[src/rtl/pcie_dma_pkg.sv]
// Shared types and defaults for the RAM burst unpacker: FSM states,
// lane-count helper and default parameter values.
package pcie_dma_pkg;

  typedef enum logic [1:0] {
    S_IDLE  = 2'd0,
    S_READ  = 2'd1,
    S_DRAIN = 2'd2
  } burst_state_e;

  localparam int DEF_W_ADDR     = 12;
  localparam int DEF_W_DATA     = 128;
  localparam int DEF_W_PW       = 16;
  localparam int DEF_RD_LATENCY = 2;
  localparam int DEF_FIFO_DEPTH = 32;

  // Captured RAM words awaiting unpack; also caps words in flight.
  localparam int WQ_DEPTH = 4;

  function automatic int lane_count(input int w_data, input int w_pw);
    return w_data / w_pw;
  endfunction

endpackage

[src/rtl/ram_burst_unpacker_burst_fifo.sv]
// Synchronous show-ahead FIFO with occupancy count; push and pop may
// happen in the same cycle.
module burst_fifo #(
  parameter int W     = 16,
  parameter int DEPTH = 32
) (
  input  logic                     clk,
  input  logic                     rst,
  input  logic                     push,
  input  logic [W-1:0]             din,
  input  logic                     pop,
  output logic [W-1:0]             dout,
  output logic                     empty,
  output logic [$clog2(DEPTH):0]   count
);
  localparam int AW = $clog2(DEPTH);
  localparam int CW = AW + 1;

  logic [W-1:0]  mem_q [DEPTH];
  logic [AW-1:0] wr_q, wr_d, rd_q, rd_d;
  logic [CW-1:0] cnt_q, cnt_d;
  logic          do_push, do_pop;

  always_comb begin
    do_push = push && (cnt_q != CW'(DEPTH));
    do_pop  = pop && (cnt_q != '0);
    wr_d    = wr_q + AW'(do_push);
    rd_d    = rd_q + AW'(do_pop);
    cnt_d   = cnt_q + CW'(do_push) - CW'(do_pop);
  end

  always_ff @(posedge clk or posedge rst) begin
    if (rst) begin
      wr_q  <= '0;
      rd_q  <= '0;
      cnt_q <= '0;
    end else begin
      wr_q  <= wr_d;
      rd_q  <= rd_d;
      cnt_q <= cnt_d;
    end
  end

  always_ff @(posedge clk) begin
    if (do_push) mem_q[wr_q] <= din;
  end

  assign dout  = mem_q[rd_q];
  assign empty = (cnt_q == '0);
  assign count = cnt_q;

endmodule

[src/rtl/ram_burst_unpacker.sv]
// Reads a burst of RAM words and unpacks each into W_PW lanes (MS lane first)
// into an output FIFO. Macro PW_ZERO_SKIP_EN drops all-zero lanes.
module ram_burst_unpacker
  import pcie_dma_pkg::*;
#(
  parameter int W_ADDR     = DEF_W_ADDR,
  parameter int W_DATA     = DEF_W_DATA,
  parameter int W_PW       = DEF_W_PW,
  parameter int RD_LATENCY = DEF_RD_LATENCY,
  parameter int FIFO_DEPTH = DEF_FIFO_DEPTH
) (
  input  logic              clk,
  input  logic              rst,
  input  logic              start,
  input  logic [W_ADDR-1:0] base_addr,
  input  logic [W_ADDR:0]   num_words,
  output logic [W_ADDR-1:0] rd_addr,
  output logic              rden,
  input  logic [W_DATA-1:0] rd_data,
  output logic [W_PW-1:0]   pw_data,
  output logic              pw_valid,
  input  logic              pw_ready,
  output logic              busy,
  output logic              done
);
  localparam int L   = lane_count(W_DATA, W_PW);
  localparam int LW  = (L > 1) ? $clog2(L) : 1;
  localparam int FCW = $clog2(FIFO_DEPTH) + 1;
  localparam int IW  = $clog2(WQ_DEPTH + 1);
  localparam int QW  = $clog2(WQ_DEPTH);
  localparam logic [W_ADDR:0] ONE_WORD = 1;

  burst_state_e          state_q, state_d;
  logic [W_ADDR-1:0]     next_addr_q, next_addr_d, rd_addr_q, rd_addr_d;
  logic [W_ADDR:0]       left_q, left_d;
  logic                  rden_q, rden_d, done_q, done_d;
  logic [IW-1:0]         inflight_q, inflight_d;
  logic [RD_LATENCY-1:0] vld_pipe_q, vld_pipe_d;
  logic [W_DATA-1:0]     wq_mem_q [WQ_DEPTH];
  logic [QW-1:0]         wq_wr_q, wq_wr_d, wq_rd_q, wq_rd_d;
  logic [IW-1:0]         wq_cnt_q, wq_cnt_d;
  logic [LW-1:0]         lane_q, lane_d;

  logic [W_DATA-1:0]     head;
  logic [W_PW-1:0]       lane_val;
  logic                  capture, unpack, retire, push, pop, issue_ok;
  logic [FCW-1:0]        fifo_cnt;
  logic                  fifo_empty;

  assign capture  = vld_pipe_q[RD_LATENCY-1];
  assign unpack   = (wq_cnt_q != '0);
  assign retire   = unpack && (lane_q == LW'(L - 1));
  assign head     = wq_mem_q[wq_rd_q];
  assign lane_val = W_PW'(head >> (W_DATA - W_PW * (int'(lane_q) + 1)));
  assign pop      = pw_valid && pw_ready;

  // Reserve a full word of FIFO space for every word not yet fully unpacked.
  assign issue_ok = (inflight_q < IW'(WQ_DEPTH)) &&
                    ((FIFO_DEPTH - int'(fifo_cnt)) >= L * (int'(inflight_q) + 1));

`ifdef PW_ZERO_SKIP_EN
  assign push = unpack && (lane_val != '0);
`else
  assign push = unpack;
`endif

  always_comb begin
    state_d     = state_q;
    next_addr_d = next_addr_q;
    rd_addr_d   = rd_addr_q;
    left_d      = left_q;
    rden_d      = 1'b0;
    done_d      = 1'b0;
    case (state_q)
      S_IDLE: begin
        if (start) begin
          if (num_words == '0) begin
            done_d = 1'b1;
          end else begin
            state_d     = S_READ;
            next_addr_d = base_addr;
            left_d      = num_words;
          end
        end
      end
      S_READ: begin
        if (issue_ok) begin
          rden_d      = 1'b1;
          rd_addr_d   = next_addr_q;
          next_addr_d = next_addr_q + 1'b1;
          left_d      = left_q - 1'b1;
          if (left_q == ONE_WORD) state_d = S_DRAIN;
        end
      end
      S_DRAIN: begin
        if (retire && (inflight_q == IW'(1))) begin
          state_d = S_IDLE;
          done_d  = 1'b1;
        end
      end
      default: state_d = S_IDLE;
    endcase
  end

  always_comb begin
    vld_pipe_d = RD_LATENCY'({vld_pipe_q, rden_q});
    inflight_d = inflight_q + IW'(rden_d) - IW'(retire);
    wq_wr_d    = wq_wr_q + QW'(capture);
    wq_rd_d    = wq_rd_q + QW'(retire);
    wq_cnt_d   = wq_cnt_q + IW'(capture) - IW'(retire);
    lane_d     = lane_q;
    if (unpack) lane_d = retire ? '0 : lane_q + 1'b1;
  end

  always_ff @(posedge clk or posedge rst) begin
    if (rst) begin
      state_q     <= S_IDLE;
      next_addr_q <= '0;
      rd_addr_q   <= '0;
      left_q      <= '0;
      rden_q      <= 1'b0;
      done_q      <= 1'b0;
      inflight_q  <= '0;
      vld_pipe_q  <= '0;
      wq_wr_q     <= '0;
      wq_rd_q     <= '0;
      wq_cnt_q    <= '0;
      lane_q      <= '0;
    end else begin
      state_q     <= state_d;
      next_addr_q <= next_addr_d;
      rd_addr_q   <= rd_addr_d;
      left_q      <= left_d;
      rden_q      <= rden_d;
      done_q      <= done_d;
      inflight_q  <= inflight_d;
      vld_pipe_q  <= vld_pipe_d;
      wq_wr_q     <= wq_wr_d;
      wq_rd_q     <= wq_rd_d;
      wq_cnt_q    <= wq_cnt_d;
      lane_q      <= lane_d;
    end
  end

  always_ff @(posedge clk) begin
    if (capture) wq_mem_q[wq_wr_q] <= rd_data;
  end

  burst_fifo #(.W(W_PW), .DEPTH(FIFO_DEPTH)) u_fifo (
    .clk   (clk),
    .rst   (rst),
    .push  (push),
    .din   (lane_val),
    .pop   (pop),
    .dout  (pw_data),
    .empty (fifo_empty),
    .count (fifo_cnt)
  );

  assign rd_addr  = rd_addr_q;
  assign rden     = rden_q;
  assign busy     = (state_q != S_IDLE);
  assign done     = done_q;
  assign pw_valid = !fifo_empty;

endmodule

[config.mk]
export PLATFORM = asap7
export DESIGN_NAME = ram_burst_unpacker
export DESIGN_NICKNAME = d
export VERILOG_FILES = /design/src/rtl/pcie_dma_pkg.sv /design/src/rtl/ram_burst_unpacker_burst_fifo.sv /design/src/rtl/ram_burst_unpacker.sv
export SDC_FILE = /design/constraint.sdc
export NUM_CORES = 1
export LEC_CHECK = 0
export ABC_AREA = 1
export CAP_MARGIN = 30
export CORE_MARGIN = 1.2
export CORE_UTILIZATION = 36
export CORNER = WC
export CTS_CLUSTER_DIAMETER = 50
export DETAILED_ROUTE_END_ITERATION = 16
export DONT_BUFFER_PORTS = 1
export GPL_TIMING_DRIVEN = 0
export PLACE_DENSITY = 0.51
export SETUP_SLACK_MARGIN = 40.0
export SLEW_MARGIN = 20
export SYNTH_ARGS = -nofsm -noshare
export SYNTH_HDL_FRONTEND = slang
export SYNTH_SLANG_ARGS = --single-unit
[constraint.sdc]
# times in ps, capacitances in fF
create_clock -name clk -period 904 [get_ports clk]
set_input_delay 45.2 -clock clk [delete_from_list [all_inputs] [get_ports clk]]
set_output_delay 45.2 -clock clk [all_outputs]
set_load 2 [all_outputs]
==> results.toml, run 1 <==
[place]
placedCellCount = 6340
portBuffers = 0
place_congestion = 0.601
pre_cts_slack_ps = 207
place_hpwl_um = 18200

[critical_path]
cp.required_ps = 859
endpoint_kind = "output port"
critPathKind = "register to output port"
worstPathArrival_ps = 736
critPathMaxFanout = 10
startpoint_type = "register"
worstReg2RegStart = "wq_rd_q[0]"
slowest_delay_ps = 120
critPathTopFamily = "buffers and inverters"
slowest_stage = "DFFASRHQNx1"
reg2reg_to = "u_fifo.mem_q[27][14]"
cp_num_buf_inv = 4
crit_path_cell_trace = "INVx1 -> BUFx2 -> BUFx2 -> BUFx2 -> NAND2x1 -> AO21x1 -> AO21x1 -> AO21x1 -> NAND2x1"
rr_worst_depth = 10
reg2reg_slack_ps = 185

[clock_network]
cts_sinks = 1096
cts_tree = "built"
cts_buffers = 68
ctsHtreeMaxLevel = 3
cts_setup_buffers = 0
path_clk_slew_ps = 24
cts_root_buf = "BUFx16f"
insertion_delay_ps = 141
clock_path_buffers = 3

[synthesis]
synth_area_per_cell_um2 = 0.133
synth.cell_area_um2 = 779
synth-async-reset-ratio_pct = 6.57
ys_ff_latch = 1096
syn-instance-count = 5838
yosys_most_used_dff = "DFFHQNx1"
ys_types = 39
yosysWarnings = 1
yosysSeqAreaShare_pct = 41.8

[grt]
grt_pass1_wl_um = 35400
m4_usage_pct = 3.14
gr-usage-m3_pct = 25.6
use_m2_pct = 30.5
gr-usage-all-layers_pct = 12.5
grt_max_degree = 26
grt_pass1_vias = 51400
busiest_layer = "M2"
grt.overflow.total = 0

[floorplanning]
ioPinCount = 189
fp.dieH_um = 48.9
core_um2 = 2140
die_area_um2 = 2390
initial_utilization_pct = 36.3
std_cell_rows = 171
die_width_um = 48.9

[timing]
fin_crit_ps = 782
fin_worst_skew_ps = 18.4
hold_viol_final = 0
setup_viol = 0
fmax_mhz = 1280
fin_crit_sh_pct = 86.5
worst_pin_slew_ps = 185
maxSlewViolCount = 0
setup_slack_ps = 122
finalSetupTns_ps = 0
max_slew_margin_pct = 42.1
rsz0062_at_grt = "no"

[routing]
m3_length_um = 12400
wl_per_cell_um = 3.52
wl_m4_um = 2190
wirelength_m2_um = 10500
routed_wl_um = 25700
drt_iter0_markers = 899
detail_route.vias_per_cell = 8.14
detail-route-antenna-nets = 0
firstDrtPassIters = 5
drc = 0
via_count = 59500

[power]
leakage_nw = 10600
power.density_nw_per_um2 = 8490
total_power_mw = 7.61
peakVddDrop_mv = 3.12

[min_path]
hold_path.class = "primary input to register"
hold_start = "rd_data[84]"
hold_path_depth = 4
whs_endpoint = "wq_mem_q[3][84]"

[finish]
instances_no_fill = 7309
antennaDiodeCount = 0
areaGrowthSynthToFinish_pct = 15.1
drive_above_1_share_pct = 30.9
fillerInstances = 10900
final_common_cell = "AO21x1"
fin_util_pct = 41.8
mostFrequentLayoutCells = "AO21x1 (1,394), BUFx2 (1,214), DFFHQNx1 (1,024), AOI21x1 (593), NOR2x1 (581)"
nets = 6985

[status]
status = "finished, final reports clean"

[job]
max_cap_viol_count = 0
stage by stage:
| step | instance area, µm² | hold slack, ps |
|---|---|---|
| 2_1_floorplan | 782 | 57.9 |
| 3_3_place_gp | 795 | 58.2 |
| 3_5_place_dp | 795 | 44.2 |
| 4_1_cts | 897 | 1.21 |
| 5_1_grt | 897 | 7.96 |
| 6_report | 897 | 14.5 |
worst min-delay path, stage by stage:
cell	delay [ps]
BUFx2	25
BUFx2	30
BUFx2	35
OA21x2	37
where the power goes:
group | internal [mW] | switching [mW]
registers | 2.07 | 0.325
clock network | 0.711 | 0.450
logic | 1.66 | 2.39
synthesized netlist by cell type (all sizes together), types with 5 or more instances:
cell type | count | area (µm²)
AOI21 | 593 | 69.2
NOR2 | 635 | 58.7
OAI21 | 508 | 59.3
AND3 | 21 | 2.08
NOR3 | 5 | 0.802
BUF | 497 | 42.7
AO21 | 1394 | 122
DFFASRHQN | 72 | 27.3
OA21 | 166 | 16.9
DFFHQN | 1024 | 299
NAND3 | 31 | 4.97
AND2 | 327 | 29.5
XOR2 | 41 | 6.58
NAND2 | 286 | 27.6
INV | 220 | 10.2
cells by family after synthesis:
family	count (synthesis)	synth area share, %
flops	1096	41.8
simple gates	1310	15.9
xor+xnor	43	0.885
compound gates	2668	34.5
buf+inv	717	6.80
other cells	1	0.00562
fa+ha+maj	3	0.0786
flip-flops by register name, indices dropped and copies added (netlist names), 5 cells and up:
name,cells
rd_addr,12
u_fifo.wr_q,5
u_fifo.rd_q,5
u_fifo.count,6
wq_mem_q,512
next_addr_q,12
u_fifo.mem_q,512
left_q,13
how the worst max path moves through the flow:
stage	from	endpoint	slack [ps]	cells past startpoint
after global routing	u_fifo.rd_q[0]	pw_data[8]	104	10
final	u_fifo.rd_q[1]	pw_data[4]	122	9
after detailed placement	wq_rd_q[0]	u_fifo.mem_q[26][13]	207	10
after global placement	wq_rd_q[0]	u_fifo.mem_q[26][12]	207	10
after floorplan	u_fifo.count[0]	u_fifo.count[4]	317	12
after CTS	u_fifo.rd_q[0]	pw_data[8]	122	10
area by class of cell:
class	count	area, µm²	share of cell area [%]
Buffer	497	42.7	4.77
Clock buffer	105	36.0	4.02
Clock inverter	21	3.60	0.402
Inverter	220	10.3	1.14
Multi-Input combinational cell	4024	400	44.6
Sequential cell	1096	326	36.4
Tap cell	428	12.5	1.39
Tie cell	72	3.15	0.351
Timing Repair Buffer	846	62.4	6.96
layer usage:
metal | up-vias | share of wire (%)
M1 | 21500 | -
M2 | 34400 | 41
M3 | 3234 | 48
M4 | 332 | 8.5
M5 | 2 | 2.0
M6 | 0 | 0
M7 | - | 0
what timing repair did:
action                                 in CTS  in global routing
hold buffers                              843                  0
resized for setup                           0                  0
setup endpoints to repair                   0                  0
endpoints found under the hold margin     613                  0
Power figures use the tool's default switching activity.
==> run 2: changes to the inputs <==
--- a/config.mk
+++ b/config.mk
@@ -5,7 +5,6 @@
 export SDC_FILE = /design/constraint.sdc
 export NUM_CORES = 1
 export LEC_CHECK = 0
-export ABC_AREA = 1
 export CAP_MARGIN = 30
 export CORE_MARGIN = 1.2
 export CORE_UTILIZATION = 36
@@ -15,7 +14,6 @@
 export DONT_BUFFER_PORTS = 1
 export GPL_TIMING_DRIVEN = 0
 export PLACE_DENSITY = 0.51
-export SETUP_SLACK_MARGIN = 40.0
 export SLEW_MARGIN = 20
 export SYNTH_ARGS = -nofsm -noshare
 export SYNTH_HDL_FRONTEND = slang
==> results.toml, run 2 <==
[timing]
fin_crit_ps = 796
fin_crit_sh_pct = 88.1
finalSetupTns_ps = 0
rsz0062_at_grt = "no"
max_slew_margin_pct = 33.2
hold_viol_final = 0
fin_worst_skew_ps = 16.0
fmax_mhz = 1260
setup_viol = 0
worst_pin_slew_ps = 214
maxSlewViolCount = 0

[routing]
routed_wl_um = 23700
wl_per_cell_um = 3.27
detail_route.vias_per_cell = 7.83
via_count = 56700
detail-route-antenna-nets = 0
drc = 0
firstDrtPassIters = 4
drt_iter0_markers = 986

[critical_path]
startpoint_type = "register"
cp.required_ps = 859
critPathMaxFanout = 10
worstPathArrival_ps = 751
endpoint_kind = "output port"
critPathKind = "register to output port"

[synthesis]
synth.top_cell.area_share_pct = 39.6
synth-compound-area-share_pct = 26.9
yosys_most_used_dff = "DFFHQNx1"
yosysMostFrequentCell = "DFFHQNx1"
yosysWarnings = 1
synth_comb_area_leader = "compound AO/OA/AOI/OAI gates"
synthTopCellsByCount = "DFFHQNx1 (1,024), AO21x1 (943), AND2x2 (693)"
synth.cell_area_um2 = 754
ys_types = 41
syn-instance-count = 5768
synth_fa_ha_area_share_pct = 0.0813
synthSimpleGateAreaFrac_pct = 22.0
synth_area_per_cell_um2 = 0.131
synth-async-reset-ratio_pct = 6.57
yosysSeqAreaShare_pct = 43.2
synth_area_leaders = "DFFHQNx1 (40%), AO21x1 (11%), AND2x2 (8.0%)"
ys_ff_latch = 1096
synthXorXnorAreaFrac_pct = 0.596
synth_area_leader_cell = "DFFHQNx1"

[power]
combinationalPowerShare_pct = 53.1
p_int_mw = 4.85
power.share.clock_pct = 14.6
p_sw_mw = 3.01
leakage_nw = 10100
power.density_nw_per_um2 = 9020
peakVddDrop_mv = 3.75
switching_share_pct = 38.2
p_seq_share_pct = 32.3

[clock_network]
cts_buffers = 69
insertion_delay_ps = 137
cts_sinks = 1096
ctsHtreeMaxLevel = 3
cts_setup_buffers = 0
clock_path_buffers = 3
cts.hold.buffers_added = 857
cts_root_buf = "BUFx16f"
ctsResizeCount = 0
path_clk_slew_ps = 22
cts_tree = "built"

[place]
portBuffers = 0
place_hpwl_um = 17000
placedCellCount = 6263
place_congestion = 0.608

[finish]
fillerInstances = 10500
reg_top3 = "u_fifo.mem_q x512, wq_mem_q x512, left_q x13"
nets = 6930
fin_util_pct = 42.0
instances_no_fill = 7245
areaGrowthSynthToFinish_pct = 15.6
final_common_cell = "BUFx2"
drive_above_1_share_pct = 39.1
mostFrequentLayoutCells = "BUFx2 (1,247), DFFHQNx1 (1,024), AO21x1 (943), AND2x2 (693), NOR2x1 (618)"
antennaDiodeCount = 0

[grt]
grt_pass1_vias = 50100
grt_max_degree = 30
grt.overflow.total = 0
grt_pass1_wl_um = 32900
gr-usage-all-layers_pct = 11.9

[floorplanning]
initial_utilization_pct = 36.4
die_area_um2 = 2320
die_width_um = 48.2
ioPinCount = 189
fp.dieH_um = 48.2
core_um2 = 2070
std_cell_rows = 168

[job]
max_cap_viol_count = 0

[status]
status = "finished, final reports clean"

[min_path]
hold_path.class = "primary input to register"
## run 2: cell count changes after synthesis, sizes merged, moves of 24 or more
cell	change
XNOR2	+24
AND2	+366
NAND3	-29
OA22	+128
AOI21	-103
OA211	+245
OAI21	-470
OA21	-114
AO21	-451
XOR2	-39
OR3	+142
AND3	+60
INV	+111
## run 2: layer usage
metal	vias to the layer above	wire length, µm	track usage (%)
M1	21200	-	-
M6	0	0	0
M4	293	1860	2.84
M7	-	0	0
M3	2902	11600	24.5
M2	32400	9720	28.5
M5	2	466	1.67
## run 2: layout make-up
class / instances / area (µm²) / area share, %
Buffer: 489 / 39.5 / 4.54
Sequential cell: 1096 / 326 / 37.4
Inverter: 331 / 14.6 / 1.67
Tap cell: 421 / 12.3 / 1.41
Multi-Input combinational cell: 3851 / 374 / 42.9
Timing Repair Buffer: 860 / 63.4 / 7.28
Clock inverter: 16 / 2.67 / 0.306
Clock buffer: 109 / 36.2 / 4.15
Tie cell: 72 / 3.15 / 0.361
## run 2: worst max-delay path, cell delays in order (launching register included)
cell and delay [ps]:
DFFASRHQNx1 87, BUFx2 62, BUFx2 75, BUFx2 99, NAND2x1 25, OA211x2 59
OR3x1 53, AND3x1 44, OR3x1 60, OA21x2 41
## run 2: cell families (layout without fill, tap and decap cells)
group / after synthesis / in the layout
AO/OA/AOI/OAI: 1941 / 1941
AND/OR/NAND/NOR: 1879 / 1879
flip-flops: 1096 / 1096
buffers and inverters: 820 / 1805
XOR/XNOR: 28 / 28
adder cells (fa/ha/maj): 3 / 3
other: 1 / 72
## run 2: power by group through the flow
stage	logic, mW	clock network [mW]	registers, mW
2_1_floorplan	3.14	0	2.54
5_1_grt	4.33	1.19	2.58
3_5_place_dp	3.92	0	2.58
4_1_cts	4.15	1.15	2.54
3_3_place_gp	3.91	0	2.58
6_report	4.18	1.14	2.54
## run 2: final timing paths
| check | endpoint | cells after the start | slack [ps] | from |
|---|---|---|---|---|
| max | pw_data[14] | 9 | 108 | u_fifo.rd_q[1] |
| max in group asynchronous | u_fifo.rd_q[3] | 7 | 661 | rst |
| min | wq_mem_q[1][97] | 4 | 18 | rd_data[97] |
| min in group asynchronous | rd_addr[3] | 5 | 47 | rst |
| max reg2reg | u_fifo.mem_q[19][6] | 10 | 184 | wq_rd_q[0] |
| min reg2reg | vld_pipe_q[1] | 1 | 69 | vld_pipe_q[0] |
## run 2: metrics by stage
step / worst slack (ps) / instance area [µm²] / total power [mW] / hold slack [ps]
2_1_floorplan: 250 / 757 / 5.68 / 54.7
3_3_place_gp: 200 / 769 / 6.49 / 56.0
3_5_place_dp: 198 / 770 / 6.50 / 51.4
4_1_cts: 96.1 / 871 / 7.84 / 0.220
5_1_grt: 87.8 / 871 / 8.09 / 8.36
6_report: 108 / 871 / 7.86 / 17.6
==> run 3: changes to the inputs <==
--- a/config.mk
+++ b/config.mk
@@ -9,6 +9,7 @@
 export CORE_MARGIN = 1.2
 export CORE_UTILIZATION = 36
 export CORNER = WC
+export CTS_BUF_LIST = BUFx16f_ASAP7_75t_R
 export CTS_CLUSTER_DIAMETER = 50
 export DETAILED_ROUTE_END_ITERATION = 16
 export DONT_BUFFER_PORTS = 1
==> results.toml, run 3 (synthesis gave the netlist of run 2 again) <==
[min_path]
hold_path.class = "primary input to register"
hold_start = "rd_data[91]"

[floorplanning]
die_area_um2 = 2320
core_um2 = 2070
ioPinCount = 189
die_width_um = 48.2
fp.dieH_um = 48.2
std_cell_rows = 168
initial_utilization_pct = 36.4

[power]
p_sw_mw = 3.00
power.density_nw_per_um2 = 8860
switching_share_pct = 39.4
peakVddDrop_mv = 3.77
combinationalPowerShare_pct = 54.6
leakage_nw = 9830
power.share.clock_pct = 12.0
p_int_mw = 4.60
p_seq_share_pct = 33.4

[critical_path]
cp-startpoint = "u_fifo.rd_q[1]"
endpoint_kind = "output port"
critPathMaxFanout = 10
reg2reg_slack_ps = 183
slowest_delay_ps = 100
reg2reg_to = "u_fifo.mem_q[21][6]"
cp.required_ps = 859
worstPathArrival_ps = 747
rr_worst_depth = 10
critPathKind = "register to output port"
cp-endpoint = "pw_data[13]"
startpoint_type = "register"
worstReg2RegStart = "wq_rd_q[0]"
slowest_stage = "BUFx2"
path_common_cell = "BUFx2"
crit_path_cell_trace = "BUFx2 -> BUFx2 -> BUFx2 -> NAND2x1 -> OA211x2 -> OR3x1 -> AND3x1 -> OR3x1 -> OA21x2"

[place]
place_hpwl_um = 17000
portBuffers = 0
pre_cts_slack_ps = 198
place_congestion = 0.608

[clock_network]
cts_root_buf = "BUFx16f"
cts_tree = "built"
cts_buffers = 70
path_clk_slew_ps = 23
ctsHtreeMaxLevel = 3
cts_setup_buffers = 0
insertion_delay_ps = 130
cts_sinks = 1096
clock_path_buffers = 3

[finish]
final_common_cell = "BUFx2"
seq_area_um2 = 326
antennaDiodeCount = 0
multi_input_area_um2 = 374
mostFrequentLayoutCells = "BUFx2 (1,202), DFFHQNx1 (1,024), AO21x1 (943), AND2x2 (693), NOR2x1 (618)"
areaGrowthSynthToFinish_pct = 14.0
drive_above_1_share_pct = 38.6
reg_top3 = "u_fifo.mem_q x512, wq_mem_q x512, left_q x13"
nets = 6898
fillerInstances = 10500

[routing]
wl_per_cell_um = 3.29
detail-route-antenna-nets = 0
routed_wl_um = 23700
drc = 0
detail_route.vias_per_cell = 7.85
drt_iter0_markers = 999
via_count = 56600
firstDrtPassIters = 4

[grt]
grt_pass1_wl_um = 33000
grt.overflow.total = 0
gr-usage-all-layers_pct = 11.9
grt_pass1_vias = 49900
grt_max_degree = 29

[timing]
worst_pin_slew_ps = 208
finalSetupTns_ps = 0
hold_viol_final = 0
maxSlewViolCount = 0
setup_viol = 0
fin_worst_skew_ps = 15.7
setup_slack_ps = 112
fin_crit_ps = 792
fmax_mhz = 1260
fin_crit_sh_pct = 87.7
max_slew_margin_pct = 35.1
rsz0062_at_grt = "no"

[job]
max_cap_viol_count = 0

[status]
status = "finished, final reports clean"
[run 3: final cells by class]
| class | instances | area share (%) |
|---|---|---|
| inverters | 331 | 1.70 |
| repair buffers | 827 | 7.11 |
| multi-input cells | 3851 | 43.5 |
| plain buffers | 489 | 4.60 |
| clock inverters | 45 | 0.482 |
| tie cells | 72 | 0.367 |
| well taps | 421 | 1.43 |
| clock buffers | 77 | 2.88 |
| flip-flops and latches | 1096 | 37.9 |
[run 3: through the flow]
stage | utilization [%] | hold WS [ps] | area (µm²) | power [mW] | std cells
5_1_grt | 41.5 | 5.92 | 859 | 7.84 | 7209
2_1_floorplan | - | 54.7 | 757 | 5.68 | 5839
3_5_place_dp | 37.2 | 51.4 | 770 | 6.50 | 6263
4_1_cts | 41.5 | 0.00247 | 859 | 7.60 | 7209
3_3_place_gp | 37.1 | 56.0 | 769 | 6.49 | 6260
6_report | 41.5 | 14.3 | 859 | 7.61 | 7209
[run 3: how the worst min path moves through the flow]
stage          cells after the start  slack, ps              end
6_report                           4         14  wq_mem_q[1][91]
5_1_grt                            4          6  wq_mem_q[0][47]
4_1_cts                            4      0.002  wq_mem_q[2][92]
3_5_place_dp                       2         51       rd_addr[4]
3_3_place_gp                       2         56        left_q[9]
2_1_floorplan                      2         55        left_q[9]
[run 3: critical path, delay by kind of cell (launching register included)]
| kind | cells | cell delay [ps] |
|---|---|---|
| buf+inv | 3 | 238 |
| flops | 1 | 87 |
| compound gates | 2 | 102 |
| simple gates | 4 | 179 |
[run 3: routing by layer]
metal | part of all wire (%) | GRT usage (%) | wire (µm) | up-vias
M5 | 1.9 | 1.66 | 459 | 2
M7 | 0 | 0 | 0 | -
M6 | 0 | 0 | 0 | 2
M2 | 41 | 28.5 | 9720 | 32300
M4 | 8.0 | 2.93 | 1900 | 282
M1 | - | - | - | 21100
M3 | 49 | 24.5 | 11600 | 2864
[run 3: power groups by stage]
| stage | Sequential (mW) | Combinational, mW | Clock, mW |
|---|---|---|---|
| 6_report | 2.54 | 4.16 | 0.910 |
| 5_1_grt | 2.58 | 4.31 | 0.951 |
| 4_1_cts | 2.54 | 4.14 | 0.917 |
| 3_5_place_dp | 2.58 | 3.92 | 0 |
| 3_3_place_gp | 2.58 | 3.91 | 0 |
| 2_1_floorplan | 2.54 | 3.14 | 0 |
[run 3: repair_timing]
| action | 4_1_cts | 5_1_grt |
|---|---|---|
| hold endpoints to repair | 612 | 0 |
| gates resized for setup | 0 | 0 |
| hold buffers | 824 | 0 |
